**config.mk**
```make
export PLATFORM = asap7
export DESIGN_NAME = program_loader_flat
export DESIGN_NICKNAME = d
export VERILOG_FILES = /design/src/rtl/program_loader_if.sv /design/src/rtl/program_loader.sv /design/src/flat_wrapper.sv
export SDC_FILE = /design/constraint.sdc
export NUM_CORES = 1
export LEC_CHECK = 0
export BUFFER_PORTS_ARGS = -buffer_cell BUFx2_ASAP7_75t_R
export CAP_MARGIN = 5
export CELL_PAD_IN_SITES_DETAIL_PLACEMENT = 0
export CELL_PAD_IN_SITES_GLOBAL_PLACEMENT = 1
export CORE_MARGIN = 1
export CORE_UTILIZATION = 48
export CORNER = TC
export CTS_CLUSTER_SIZE = 28
export DETAILED_ROUTE_END_ITERATION = 12
export PLACE_DENSITY_LB_ADDON = 0.1
export SYNTH_ARGS = -nofsm -noshare
export SYNTH_HDL_FRONTEND = slang
export SYNTH_SLANG_ARGS = --single-unit
```
**constraint.sdc**
```tcl
# times in ps, capacitances in fF
create_clock -name clk -period 460 [get_ports clk]
set_input_delay 23 -clock clk [delete_from_list [all_inputs] [get_ports clk]]
set_output_delay 23 -clock clk [all_outputs]
set_load 2 [all_outputs]
```
**src/rtl/program_loader_if.sv**
```systemverilog
// Byte stream from the UART receiver into the loader: plain valid/ready handshake.
interface program_loader_if;
  logic [7:0] rx_data;
  logic       rx_valid;
  logic       rx_ready;

  modport master (output rx_data, output rx_valid, input rx_ready);
  modport slave  (input rx_data, input rx_valid, output rx_ready);
endinterface

```
**src/rtl/program_loader.sv**
```systemverilog
// Boot loader: parses LEN_L/LEN_H/data/CHK frames into instruction memory, then releases the core.
// Write pulse one cycle after a word's 4th byte; rx_ready held high while loading, so no stalls.
module program_loader #(
  parameter int ADDR_W = 8
) (
  input  logic              clk,
  input  logic              reset,
  program_loader_if.slave   rx,
  input  logic              reload,
  output logic              imem_we,
  output logic [ADDR_W-1:0] imem_addr,
  output logic [31:0]       imem_wdata,
  output logic              cpu_reset,
  output logic              load_done,
  output logic              load_error,
  output logic [ADDR_W:0]   words_loaded
);

  localparam int unsigned CAPACITY = 2**ADDR_W;

  typedef enum logic [2:0] {
    stLen0,
    stLen1,
    stData,
    stChk,
    stRun,
    stError
  } state_t;

  state_t          state;
  logic [7:0]      lenLo;
  logic [ADDR_W:0] wordsTotal;
  logic [1:0]      byteCnt;
  logic [23:0]     asmReg;
  logic [7:0]      xorAcc;
  logic            xfer;
  logic [15:0]     lenWord;

  always_comb begin
    xfer    = rx.rx_valid && rx.rx_ready;
    lenWord = {rx.rx_data, lenLo};
  end

  always_ff @(posedge clk or posedge reset) begin
    if (reset) begin
      state        <= stLen0;
      rx.rx_ready  <= 1'b1;
      imem_we      <= 1'b0;
      imem_addr    <= '0;
      imem_wdata   <= '0;
      cpu_reset    <= 1'b1;
      load_done    <= 1'b0;
      load_error   <= 1'b0;
      words_loaded <= '0;
      lenLo        <= '0;
      wordsTotal   <= '0;
      byteCnt      <= '0;
      asmReg       <= '0;
      xorAcc       <= '0;
    end else begin
      imem_we <= 1'b0;
      case (state)
        stLen0: begin
          if (xfer) begin
            lenLo <= rx.rx_data;
            state <= stLen1;
          end
        end

        stLen1: begin
          if (xfer) begin
            if (lenWord == 16'd0) begin
              state <= stChk;
            end else if (32'(lenWord) > CAPACITY) begin
              state       <= stError;
              rx.rx_ready <= 1'b0;
              load_error  <= 1'b1;
            end else begin
              wordsTotal <= lenWord[ADDR_W:0];
              byteCnt    <= '0;
              state      <= stData;
            end
          end
        end

        // Bytes shift in from the top so the first byte lands in bits [7:0].
        stData: begin
          if (xfer) begin
            xorAcc  <= xorAcc ^ rx.rx_data;
            byteCnt <= byteCnt + 2'd1;
            if (byteCnt == 2'd3) begin
              imem_we      <= 1'b1;
              imem_addr    <= words_loaded[ADDR_W-1:0];
              imem_wdata   <= {rx.rx_data, asmReg};
              words_loaded <= words_loaded + 1'b1;
              if (words_loaded + 1'b1 == wordsTotal) begin
                state <= stChk;
              end
            end else begin
              asmReg <= {rx.rx_data, asmReg[23:8]};
            end
          end
        end

        stChk: begin
          if (xfer) begin
            rx.rx_ready <= 1'b0;
            if (rx.rx_data == xorAcc) begin
              state     <= stRun;
              cpu_reset <= 1'b0;
              load_done <= 1'b1;
            end else begin
              state      <= stError;
              load_error <= 1'b1;
            end
          end
        end

        stRun, stError: begin
          if (reload) begin
            state        <= stLen0;
            rx.rx_ready  <= 1'b1;
            cpu_reset    <= 1'b1;
            load_done    <= 1'b0;
            load_error   <= 1'b0;
            words_loaded <= '0;
            xorAcc       <= '0;
            byteCnt      <= '0;
          end
        end

        default: begin
          state <= stLen0;
        end
      endcase
    end
  end

endmodule
```
**src/flat_wrapper.sv**
```systemverilog
// flat-port wrapper written by rule: the top's interface ports become plain ports
module program_loader_flat 
#(
  parameter int ADDR_W = 8
)
  (clk, reset, reload, imem_we, imem_addr, imem_wdata, cpu_reset, load_done, load_error, words_loaded, rx_rx_data, rx_rx_valid, rx_rx_ready);
  program_loader_if rx_i ();
  input  logic clk;
  input  logic reset;
  input  logic reload;
  output logic imem_we;
  output logic [ADDR_W-1:0] imem_addr;
  output logic [31:0] imem_wdata;
  output logic cpu_reset;
  output logic load_done;
  output logic load_error;
  output logic [ADDR_W:0] words_loaded;
  input wire logic [$bits(rx_i.rx_data)-1:0] rx_rx_data;
  input wire logic [$bits(rx_i.rx_valid)-1:0] rx_rx_valid;
  output wire logic [$bits(rx_i.rx_ready)-1:0] rx_rx_ready;
  assign rx_i.rx_data = rx_rx_data;
  assign rx_i.rx_valid = rx_rx_valid;
  assign rx_rx_ready = rx_i.rx_ready;
  program_loader #(.ADDR_W(ADDR_W)) u_core (.clk(clk), .reset(reset), .rx(rx_i), .reload(reload), .imem_we(imem_we), .imem_addr(imem_addr), .imem_wdata(imem_wdata), .cpu_reset(cpu_reset), .load_done(load_done), .load_error(load_error), .words_loaded(words_loaded));
endmodule
```
Word-level counts from Yosys, hierarchy flattened
Index checks and enable logic that the tools add are counted.

Register bits: 108. Latch bits: 0. Bits in writable memories: 0. Bits in read-only memories: 0. Input bits: 12. Output and inout port bits: 54. Memories kept: 0.

Add/subtract/negate cells: 2. Multiply operators: 0. Div/mod/pow operators: 0. Magnitude comparators: 1. Equal/unequal tests: 20. Shifts and indexed selects: 0. Multiplexer cells: 46. Bitwise gates (word level): 4. Reduce and logical (&&, ||, !) cells: 19.

Operators by type and width (number): 3-bit two-way mux (9); 9-bit two-way mux (3); 1-bit two-way mux (19); 9-bit case mux with 2 select lines (1); 16-bit by 9-bit greater-than comparator with 1-bit output, second input constant (1); 16-bit zero test (1); 8-bit two-way mux (2); 2-bit by 1-bit inequality test with 1-bit output, second input constant (8); 8-bit case mux with 2 select lines (1); 3-bit case mux with 5 select lines (1); 7-bit AND reduction (2); 4-bit AND reduction (3); 6-bit AND reduction (2); 2-bit two-way mux (5); 9-bit by 1-bit adder with 9-bit output, second input constant (1); 9-bit equality test (1); 3-bit AND reduction (3); 8-bit equality test (1); 2-bit inequality test, second input constant (4); 8-bit bitwise XOR (1); 3-bit by 2-bit equality test with 1-bit output, second input constant (2); 3-bit equality test, second input constant (2); 1-bit case mux with 3 select lines (2); 2-bit case mux with 3 select lines (1); 11 further kinds (16).

Logic depth before layout (Yosys ltp)
Gate-level depths: netlist of run 1.

Word-level depth: 6. Gate-level depth with buffers: 9. Depth with buffers taken out: 8.

Worst setup path before layout of run 1
OpenSTA, ideal clock, no wires.

Path kind: flip-flop to flip-flop. Start: reg u_core.state[2]. End: reg u_core.imem_wdata[10]. Setup time: 18.8 ps. Arrival time: 320.1 ps. Required time: 441.2 ps. Slack: 121.0 ps. Stages on the path, launching flop included: 10. Buffers on the path: 2. Cells stage by stage: DFFASRHQNx1 NAND2x1 NOR2x1 NAND2x2 OR3x1 BUFx3 INVx3 BUFx2 NAND2x1 OA21x2.

Cells in the longest elaborated chain, start to end: 2.

RTL lines: start: declaration (line program_loader.sv:30) `state_t state;`; start signal: assignment (line program_loader.sv:46) `state <= stLen0;`; start signal: assignment (line program_loader.sv:66) `state <= stLen1;`; start signal: assignment (line program_loader.sv:73) `state <= stChk;`; 3-bit by 2-bit equality test with 1-bit output (line program_loader.sv:62) `case (state)`; 3-bit AND reduction (no source line); end signal: assignment (line program_loader.sv:94) `imem_wdata <= {rx.rx_data, asmReg};`; end: declaration (line program_loader.sv:12) `output logic [31:0] imem_wdata,`.

No other way between the ends. A chain may end at the register's enable or synchronous reset.

Worst setup path in the final report of run 1
Start: reg u_core.state[2]. End: reg u_core.imem_wdata[22].

The elaborated chain is that of the path after synthesis.

==> results of run 1 <==
## power by group through the flow
stage	clock network [mW]	registers (mW)	logic [mW]
floorplan	0	0.247	0.125
global placement	0	0.249	0.141
detailed placement	0	0.249	0.143
CTS	0.160	0.243	0.145
global route	0.169	0.244	0.153
finish	0.156	0.243	0.145
## critical path, stage by stage (launching register included)
cell and delay (ps):
DFFASRHQNx1 80, NAND2x1 33, NOR2x1 37, NAND2x2 47
OR3x1 36, INVx3 36, BUFx6f 43, NAND2x1 20
OA21x2 23
## per-layer routing
| metal | up-vias | wire length [um] |
|---|---|---|
| M2 | 2942 | 579 |
| M3 | 232 | 676 |
| M4 | 39 | 111 |
| M1 | 1892 | - |
| M5 | 0 | 31 |
| M7 | - | 0 |
| M6 | 0 | 0 |
## sequential cells by signal, indices dropped and copies added, names as in the netlist, 2 cells and up
signal	count
u_core.asmReg	24
u_core.xorAcc	8
u_core.wordsTotal	9
u_core.imem_addr	8
u_core.lenLo	8
u_core.imem_wdata	32
u_core.words_loaded	9
u_core.byteCnt	2
u_core.state	3
## worst paths after layout
kind	to	startpoint	slack (ps)
setup / recovery	u_core.imem_wdata[22]	u_core.state[2]	70
max in group asynchronous	u_core.asmReg[22]	reset	337
hold / removal	u_core.imem_addr[6]	reset	3
setup reg to reg	u_core.imem_wdata[22]	u_core.state[2]	70
min in group clk	u_core.lenLo[4]	rx_rx_data[4]	6
hold reg to reg	u_core.cpu_reset	u_core.cpu_reset	56
## layout by cell type (no fill, tap or decap), types with 6 or more instances in the layout
master and instances:
AOI21x1 28, OA21x2 69, XOR2x2 9, OR2x2 16, NOR2x1 6, AND3x1 17
BUFx4 9, TIEHIx1 108, AND2x2 24, OAI22x1 9, INVx1 64, OAI21x1 7
NAND2x1 65, BUFx2 79, AO21x1 9, OR3x1 10, DFFASRHQNx1 108
## cells by family (layout without fill, tap and decap cells)
logic type             count (synthesis)  count (layout)  synth area share, %
AND/OR/NAND/NOR                      154             154                 17.8
buffers and inverters                 91             163                 6.39
other                                  1             108               0.0562
flip-flops                           108             108                 52.6
XOR/XNOR                              17              17                 3.56
AO/OA/AOI/OAI                        136             136                 19.5
## area by class of cell
cell class / instances / area, sq um / share of cell area [%]
tie cells: 108 / 4.72 / 5.19
flip-flops and latches: 108 / 40.9 / 44.9
multi-input cells: 307 / 31.8 / 34.9
repair buffers: 81 / 6.14 / 6.74
inverters: 66 / 2.95 / 3.23
clock buffers: 14 / 1.68 / 1.84
well taps: 92 / 2.68 / 2.95
clock inverters: 2 / 0.160 / 0.176
## timing repair
action / CTS / global route
resized for setup: 0 / 0
hold buffers: 10 / 2
hold endpoints to repair: 85 / 2
==> results_dict.tcl, run 1 <==
set metrics [dict create \
    clockBufferDepth 2 \
    synth_cell_type_count 36 \
    die_width_um 14.7 \
    synth_common_cells "DFFASRHQNx1 (108), OA21x2 (69), INVx1 (65), NAND2x1 (65), AOI21x1 (28)" \
    cp-start-kind "flop" \
    tritoncts "built" \
    wl_per_cell_um 1.80 \
    max_cap_viol_count 0 \
    clkSinkCount 108 \
    setup_violations 0 \
    crit_type "reg2reg" \
    ys.flop_type "DFFASRHQNx1" \
    initialDrtViolationCount 144 \
    ios 66 \
    fillers 847 \
    overflow 0 \
    placed_area_sq_um 88.4 \
    post_drt_via_cell_ratio 6.56 \
    cts_root_buf "BUFx4" \
    postCtsSetupRepairBufs 0 \
    dp_hpwl_um 999 \
    ant_nets 0 \
    utilization_pct 57.8 \
    hold_viol 0 \
    n_antenna_cell 0 \
    use_m2_pct 20.2 \
    setup_ws_ps 70.2 \
    num_rows 46 \
    drc_errors 0 \
    syn_area_sq_um 77.8 \
    area_growth_pct 17.1 \
    dp_slack_ps 79.5 \
    synth_top_area_share_pct 52.6 \
    crit_fanout 30 \
    clkTransAtPathRegs_ps 28 \
    io_buffers 65 \
    leakage_nw 71.8 \
    grt_max_degree 59 \
    htreeDepth 3 \
    async_flop_share_pct 100 \
    synth-seq-cells 108 \
    grt_busiest_layer "M2" \
    whs_ps 2.81 \
    grt_pass1_vias 4629 \
    m4_usage_pct 2.52 \
    grt_pass1_wl_mm 2.28 \
    tns_ps 0 \
    skew_ps 4.58 \
    period_minus_slack_ps 390 \
    fp.coreArea_sq_um 158 \
    reg2regPathDepth 8 \
    m3_usage_pct 15.8 \
    yosysWarnings 1 \
    ir_drop_mv 1.93 \
    fp.dieH_um 14.7 \
    p_int_mw 0.355 \
    synth-seq-area-share_pct 52.6 \
    firstDrtPassIters 4 \
    power_mw 0.545 \
    end_kind "flop" \
    slew_viol_final 0 \
    die-area_sq_um 217 \
    p_clk_share_pct 28.7 \
    cp_data_required_time_ps 511 \
    initial_utilization_pct 49.3 \
    comb_power_share_pct 26.7 \
    vias 5105 \
    relSlewSlack_pct 38.1 \
    place.gp.congestion 0.531 \
    rsz0062_at_grt "no" \
    fin_area_sq_um 91.1 \
    max_freq_mhz 2570 \
    cts_made_buffers 9 \
    switching_power_mw 0.189 \
    avgSynthCellArea_sq_um 0.153 \
    outcome "finished clean" \
    placedCellCount 750 \
    fin_nets 693 \
    synthCells 507 \
    synth_area_leaders "DFFASRHQNx1 (53%), OA21x2 (9.1%), NAND2x1 (7.3%)" \
    synth_top_cell_by_area "DFFASRHQNx1" \
    final_cells 778 \
    crit_arrival_ps 441 \
    grtUsageTotal_pct 8.25 \
    layout-drive-gt1-share_pct 33.4 \
    p_sw_share_pct 34.8 \
    tightestPinTransition_ps 198 \
    min_path_type "in2async" \
    finalCritPeriodShare_pct 84.7 \
    yosysMostFrequentCell "DFFASRHQNx1" \
    p_seq_share_pct 44.6 \
    finalWirelength_mm 1.40 \
    clk_latency_ps 66 \
    powerDensity_nw_per_um2 5980 \
]
No activity file was read; power rests on OpenSTA's default activity.
==> run 2: changes to the inputs <==
--- a/config.mk
+++ b/config.mk
@@ -10,7 +10,7 @@
 export CELL_PAD_IN_SITES_DETAIL_PLACEMENT = 0
 export CELL_PAD_IN_SITES_GLOBAL_PLACEMENT = 1
 export CORE_MARGIN = 1
-export CORE_UTILIZATION = 48
+export CORE_UTILIZATION = 44
 export CORNER = TC
 export CTS_CLUSTER_SIZE = 28
 export DETAILED_ROUTE_END_ITERATION = 12
==> constraint.sdc (replaced) <==
# times in ps, capacitances in fF
create_clock -name clk -period 350 [get_ports clk]
set_input_delay 17.5 -clock clk [delete_from_list [all_inputs] [get_ports clk]]
set_output_delay 17.5 -clock clk [all_outputs]
set_load 2 [all_outputs]
==> run 2 against run 1 <==
  * Sequential power rose by 30%
  * Fmax rose by 18%
  * Wire length rose by 7.5%
  * Clock power rose by 24%
  * Largest power group unchanged
  * Final cell count rose by 4.8%
  * Critical path type unchanged
  * Largest cell class unchanged
  * Power rose by 31%
  * Register-to-register slack got worse by 50 ps
  * Global-route usage fell by 0.20 points
  * Clock skew rose by 0.87 ps
  * Combinational power rose by 43%
==> results_dict.tcl, run 2 (synthesis results as in run 1) <==
set metrics [dict create \
    outcome "finished clean" \
    reg2regPathDepth 6 \
    max_cap_viol_count 0 \
    postCtsSetupRepairBufs 0 \
    top_regs "u_core.imem_wdata x32, u_core.asmReg x24" \
    clkSinkCount 108 \
    initialDrtViolationCount 145 \
    powerDensity_nw_per_um2 7610 \
    crit_fanout 7 \
    slew_viol_final 0 \
    grt_pass1_vias 4759 \
    ir_drop_mv 2.67 \
    crit_arrival_ps 378 \
    final_cell_mix "DFFASRHQNx1 (108), TIEHIx1 (108), BUFx2 (95)" \
    comb_power_share_pct 29.0 \
    end_kind "flop" \
    p_clk_share_pct 26.9 \
    post_cts_resized 0 \
    fp.dieH_um 15.3 \
    grt_pass1_wl_mm 2.40 \
    use_m2_pct 19.7 \
    drc_errors 0 \
    max_freq_mhz 3030 \
    relSlewSlack_pct 49.0 \
    cts_root_buf "BUFx4" \
    die-area_sq_um 234 \
    p_sw_share_pct 36.5 \
    p_seq_share_pct 44.1 \
    overflow 0 \
    clk_latency_ps 68 \
    period_minus_slack_ps 330 \
    cts_made_buffers 9 \
    largest-register "u_core.imem_wdata" \
    initial_utilization_pct 45.4 \
    skew_ps 5.45 \
    num_rows 48 \
    place.gp.congestion 0.532 \
    post_drt_via_cell_ratio 6.38 \
    setup_violations 0 \
    firstDrtPassIters 4 \
    tns_ps 0 \
    grtUsageTotal_pct 8.04 \
    n_antenna_cell 0 \
    fin_nets 726 \
    wl_per_cell_um 1.85 \
    fp.coreArea_sq_um 171 \
    rsz0062_at_grt "no" \
    leakage_nw 75.9 \
    postCtsHoldBufs 27 \
    clockBufferDepth 2 \
    finalCritPeriodShare_pct 94.3 \
    tightestPinTransition_ps 163 \
    cp_data_required_time_ps 398 \
    largest_reg_flops 32 \
    cp-start-kind "flop" \
    dp_hpwl_mm 1.05 \
    io_buffers 65 \
    whs_ps 4.52 \
    finalWirelength_mm 1.50 \
    m4_usage_pct 1.81 \
    htreeDepth 3 \
    ios 66 \
    min_path_type "in2reg" \
    layout-drive-gt1-share_pct 36.4 \
    switching_power_mw 0.261 \
    die_width_um 15.3 \
    grt_busiest_layer "M2" \
    whs_path_depth 4 \
    grt_max_degree 50 \
    ant_nets 0 \
    tritoncts "built" \
    clkTransAtPathRegs_ps 32 \
    crit_type "reg2reg" \
    fillers 968 \
    hold_viol 0 \
    p_int_mw 0.453 \
    m3_usage_pct 15.5 \
    area_growth_pct 20.8 \
    vias 5199 \
]
run 2: changes by cell type in the layout (fill, tap and decap cells not counted):
cell	delta
CKINVDCx5p33	+1
BUFx3	+16
INVx6	+1
BUFx8	+1
BUFx6f	+1
BUFx10	-3
BUFx2	+16
run 2: final cells by class:
type	instances	area, sq um	share of cell area (%)
tap	96	2.80	2.98
timing repair buffer	114	8.85	9.42
sequential	108	40.9	43.6
inverter	66	2.95	3.14
tie	108	4.72	5.03
clock buffer	12	1.24	1.32
multi-input combinational	307	31.8	33.9
clock inverter	4	0.598	0.637
run 2: worst paths after layout:
kind / startpoint / endpoint / slack, ps
worst min-delay path: rx_rx_data[0] / u_core.xorAcc[0] / 5
worst max register to register: u_core.words_loaded[3] / u_core.state[0] / 20
worst min register to register: u_core.rx.rx_ready / u_core.rx.rx_ready / 56
worst max-delay path: u_core.words_loaded[3] / u_core.state[0] / 20
max in group asynchronous: reset / u_core.asmReg[10] / 226
min in group asynchronous: reset / u_core.imem_wdata[29] / 15
run 2: power by group through the flow:
stage	Clock [mW]	Sequential (mW)	Combinational, mW
5_1_grt	0.206	0.317	0.218
2_1_floorplan	0	0.324	0.164
3_5_place_dp	0	0.324	0.201
4_1_cts	0.196	0.315	0.207
6_report	0.193	0.315	0.207
3_3_place_gp	0	0.324	0.199
run 2: worst max-delay path, cell delays in order, from the launching register on:
cell and delay (ps):
DFFASRHQNx1 66, OR5x1 70, OR4x1 49, XNOR2x1 28
XNOR2x1 23, OR5x1 52, AOI221x1 21
run 2: per-stage QoR:
step	instances	setup WS, ps	util, %	power, mW	instance area (sq um)
after floorplan	614	11.0	-	0.488	82.5
final	815	20.1	54.8	0.715	93.9
after detailed placement	771	21.0	52.5	0.525	90.0
after CTS	814	17.2	54.7	0.718	93.8
after global placement	771	22.3	52.5	0.523	90.0
after global routing	815	8.88	54.8	0.741	93.9
run 2: layer usage:
metal  vias to the layer above  share of wire, %  wire [um]
M1                        1957                 -          -
M2                        2953                41        619
M3                         238                49        735
M4                          51               6.9        104
M5                           0               3.0         45
M6                           0                 0          0
M7                           -                 0          0
==> run 3: changes to the inputs <==
--- a/config.mk
+++ b/config.mk
@@ -10,7 +10,7 @@
 export CELL_PAD_IN_SITES_DETAIL_PLACEMENT = 0
 export CELL_PAD_IN_SITES_GLOBAL_PLACEMENT = 1
 export CORE_MARGIN = 1
-export CORE_UTILIZATION = 44
+export CORE_UTILIZATION = 48
 export CORNER = TC
 export CTS_CLUSTER_SIZE = 28
 export DETAILED_ROUTE_END_ITERATION = 12
==> constraint.sdc (replaced) <==
# times in ps, capacitances in fF
create_clock -name clk -period 360 [get_ports clk]
set_input_delay 18 -clock clk [delete_from_list [all_inputs] [get_ports clk]]
set_output_delay 18 -clock clk [all_outputs]
set_load 2 [all_outputs]
==> run 3 against run 2 <==
  * First-iteration DRC count fell by 31%
  * Fmax shrank 0.39%
  * Cell area decreased by 0.28%
==> results_dict.tcl, run 3 (synthesis results as in run 1) <==
set metrics [dict create \
    post_drt_via_cell_ratio 6.41 \
    cp_data_required_time_ps 409 \
    ir_drop_mv 3.14 \
    largest-register "u_core.imem_wdata" \
    dp_hpwl_mm 1.03 \
    relSlewSlack_pct 46.1 \
    max_cap_viol_count 0 \
    rsz0062_at_grt "no" \
    clkSinkCount 108 \
    whs_ps 4.60 \
    num_rows 46 \
    slowest_delay_ps 84 \
    leakage_nw 75.7 \
    die_width_um 14.7 \
    top_regs "u_core.imem_wdata x32, u_core.asmReg x24" \
    grt_pass1_wl_mm 2.37 \
    vias 5183 \
    ant_nets 0 \
    end_kind "flop" \
    drc_errors 0 \
    ios 66 \
    grt_max_degree 49 \
    tritoncts "built" \
    finalCritPeriodShare_pct 92.0 \
    placed_area_sq_um 89.7 \
    area_growth_pct 20.4 \
    rrSetupSlack_ps 29 \
    largest_reg_flops 32 \
    final_cell_mix "DFFASRHQNx1 (108), TIEHIx1 (108), BUFx2 (93)" \
    skew_ps 5.98 \
    reg2reg_to "u_core.asmReg[12]" \
    initial_utilization_pct 49.3 \
    grtUsageTotal_pct 8.58 \
    fin_area_sq_um 93.6 \
    die-area_sq_um 217 \
    final_cells 808 \
    crit_fanout 25 \
    initialDrtViolationCount 100 \
    slew_viol_final 0 \
    layout-drive-gt1-share_pct 36.2 \
    wl_per_cell_um 1.82 \
    worstPathCellList "NOR2x1 -> OAI21x1 -> OR2x2 -> BUFx3 -> AOI21x1" \
    firstDrtPassIters 4 \
    crit_start "u_core.state[1]" \
    worstSetupEndpoint "u_core.asmReg[12]" \
    powerDensity_nw_per_um2 7480 \
    overflow 0 \
    finalWirelength_mm 1.47 \
    setup_violations 0 \
    min_path_type "in2reg" \
    fp.dieH_um 14.7 \
    reg2regPathDepth 5 \
    clk_latency_ps 69 \
    grt_pass1_vias 4685 \
    crit_arrival_ps 380 \
    clockBufferDepth 2 \
    postCtsSetupRepairBufs 0 \
    setup_ws_ps 28.8 \
    clkTransAtPathRegs_ps 30 \
    htreeDepth 3 \
    power_mw 0.701 \
    period_minus_slack_ps 331 \
    place.gp.congestion 0.541 \
    crit_path_top_delay_cell "DFFASRHQNx1" \
    tightestPinTransition_ps 172 \
    hold_viol 0 \
    tns_ps 0 \
    io_buffers 65 \
    cts_root_buf "BUFx4" \
    fin_nets 723 \
    max_freq_mhz 3020 \
    outcome "finished clean" \
    placedCellCount 765 \
    r2r_start "u_core.state[1]" \
    cp-start-kind "flop" \
    n_antenna_cell 0 \
    cts_made_buffers 9 \
    fp.coreArea_sq_um 158 \
    crit_type "reg2reg" \
    utilization_pct 59.4 \
    dp_slack_ps 30.4 \
]
run 3: worst min path at each step:
stage	slack [ps]	to	depth (start not counted)	from
2_1_floorplan	24	u_core.xorAcc[2]	2	rx_rx_data[2]
3_3_place_gp	56	u_core.imem_wdata[29]	2	reset
3_5_place_dp	56	u_core.imem_wdata[29]	2	reset
4_1_cts	2	u_core.cpu_reset	4	reload
5_1_grt	1	u_core.cpu_reset	4	reload
6_report	5	u_core.cpu_reset	4	reload
run 3: final cells by class:
cell class              count  area [sq um]
multi-input cells         307          31.8
clock buffers              12          1.37
inverters                  66          2.95
well taps                  92          2.68
fillers                   874          64.0
clock inverters             4         0.569
repair buffers            111          8.60
flip-flops and latches    108          40.9
tie cells                 108          4.72
run 3: layer usage:
metal	part of all wire [%]	GRT usage [%]	wire length, um	up-vias
M1	-	-	-	1952
M2	42	21.1	614	2949
M3	48	16.4	701	241
M4	8.0	2.13	118	41
M5	2.6	2.64	39	0
M6	0	0	0	0
M7	0	0	0	-
run 3: power by group:
part / switching, mW / total [mW] / internal, mW
clock network: 0.119 / 0.194 / 0.0752
logic: 0.110 / 0.200 / 0.0898
registers: 0.0227 / 0.307 / 0.284
total: 0.252 / 0.701 / 0.449
run 3: timing repair:
action	4_1_cts	5_1_grt
resized for setup	0	0
hold buffers	27	0
endpoints found under the hold margin	82	0
run 3: critical path: cells and delay by family, from the launching register on:
kind | cells | cell delay, ps
and+or+nand+nor | 2 | 114
DFF | 1 | 84
AOI/OAI and AO/OA | 2 | 57
buffers and inverters | 1 | 49
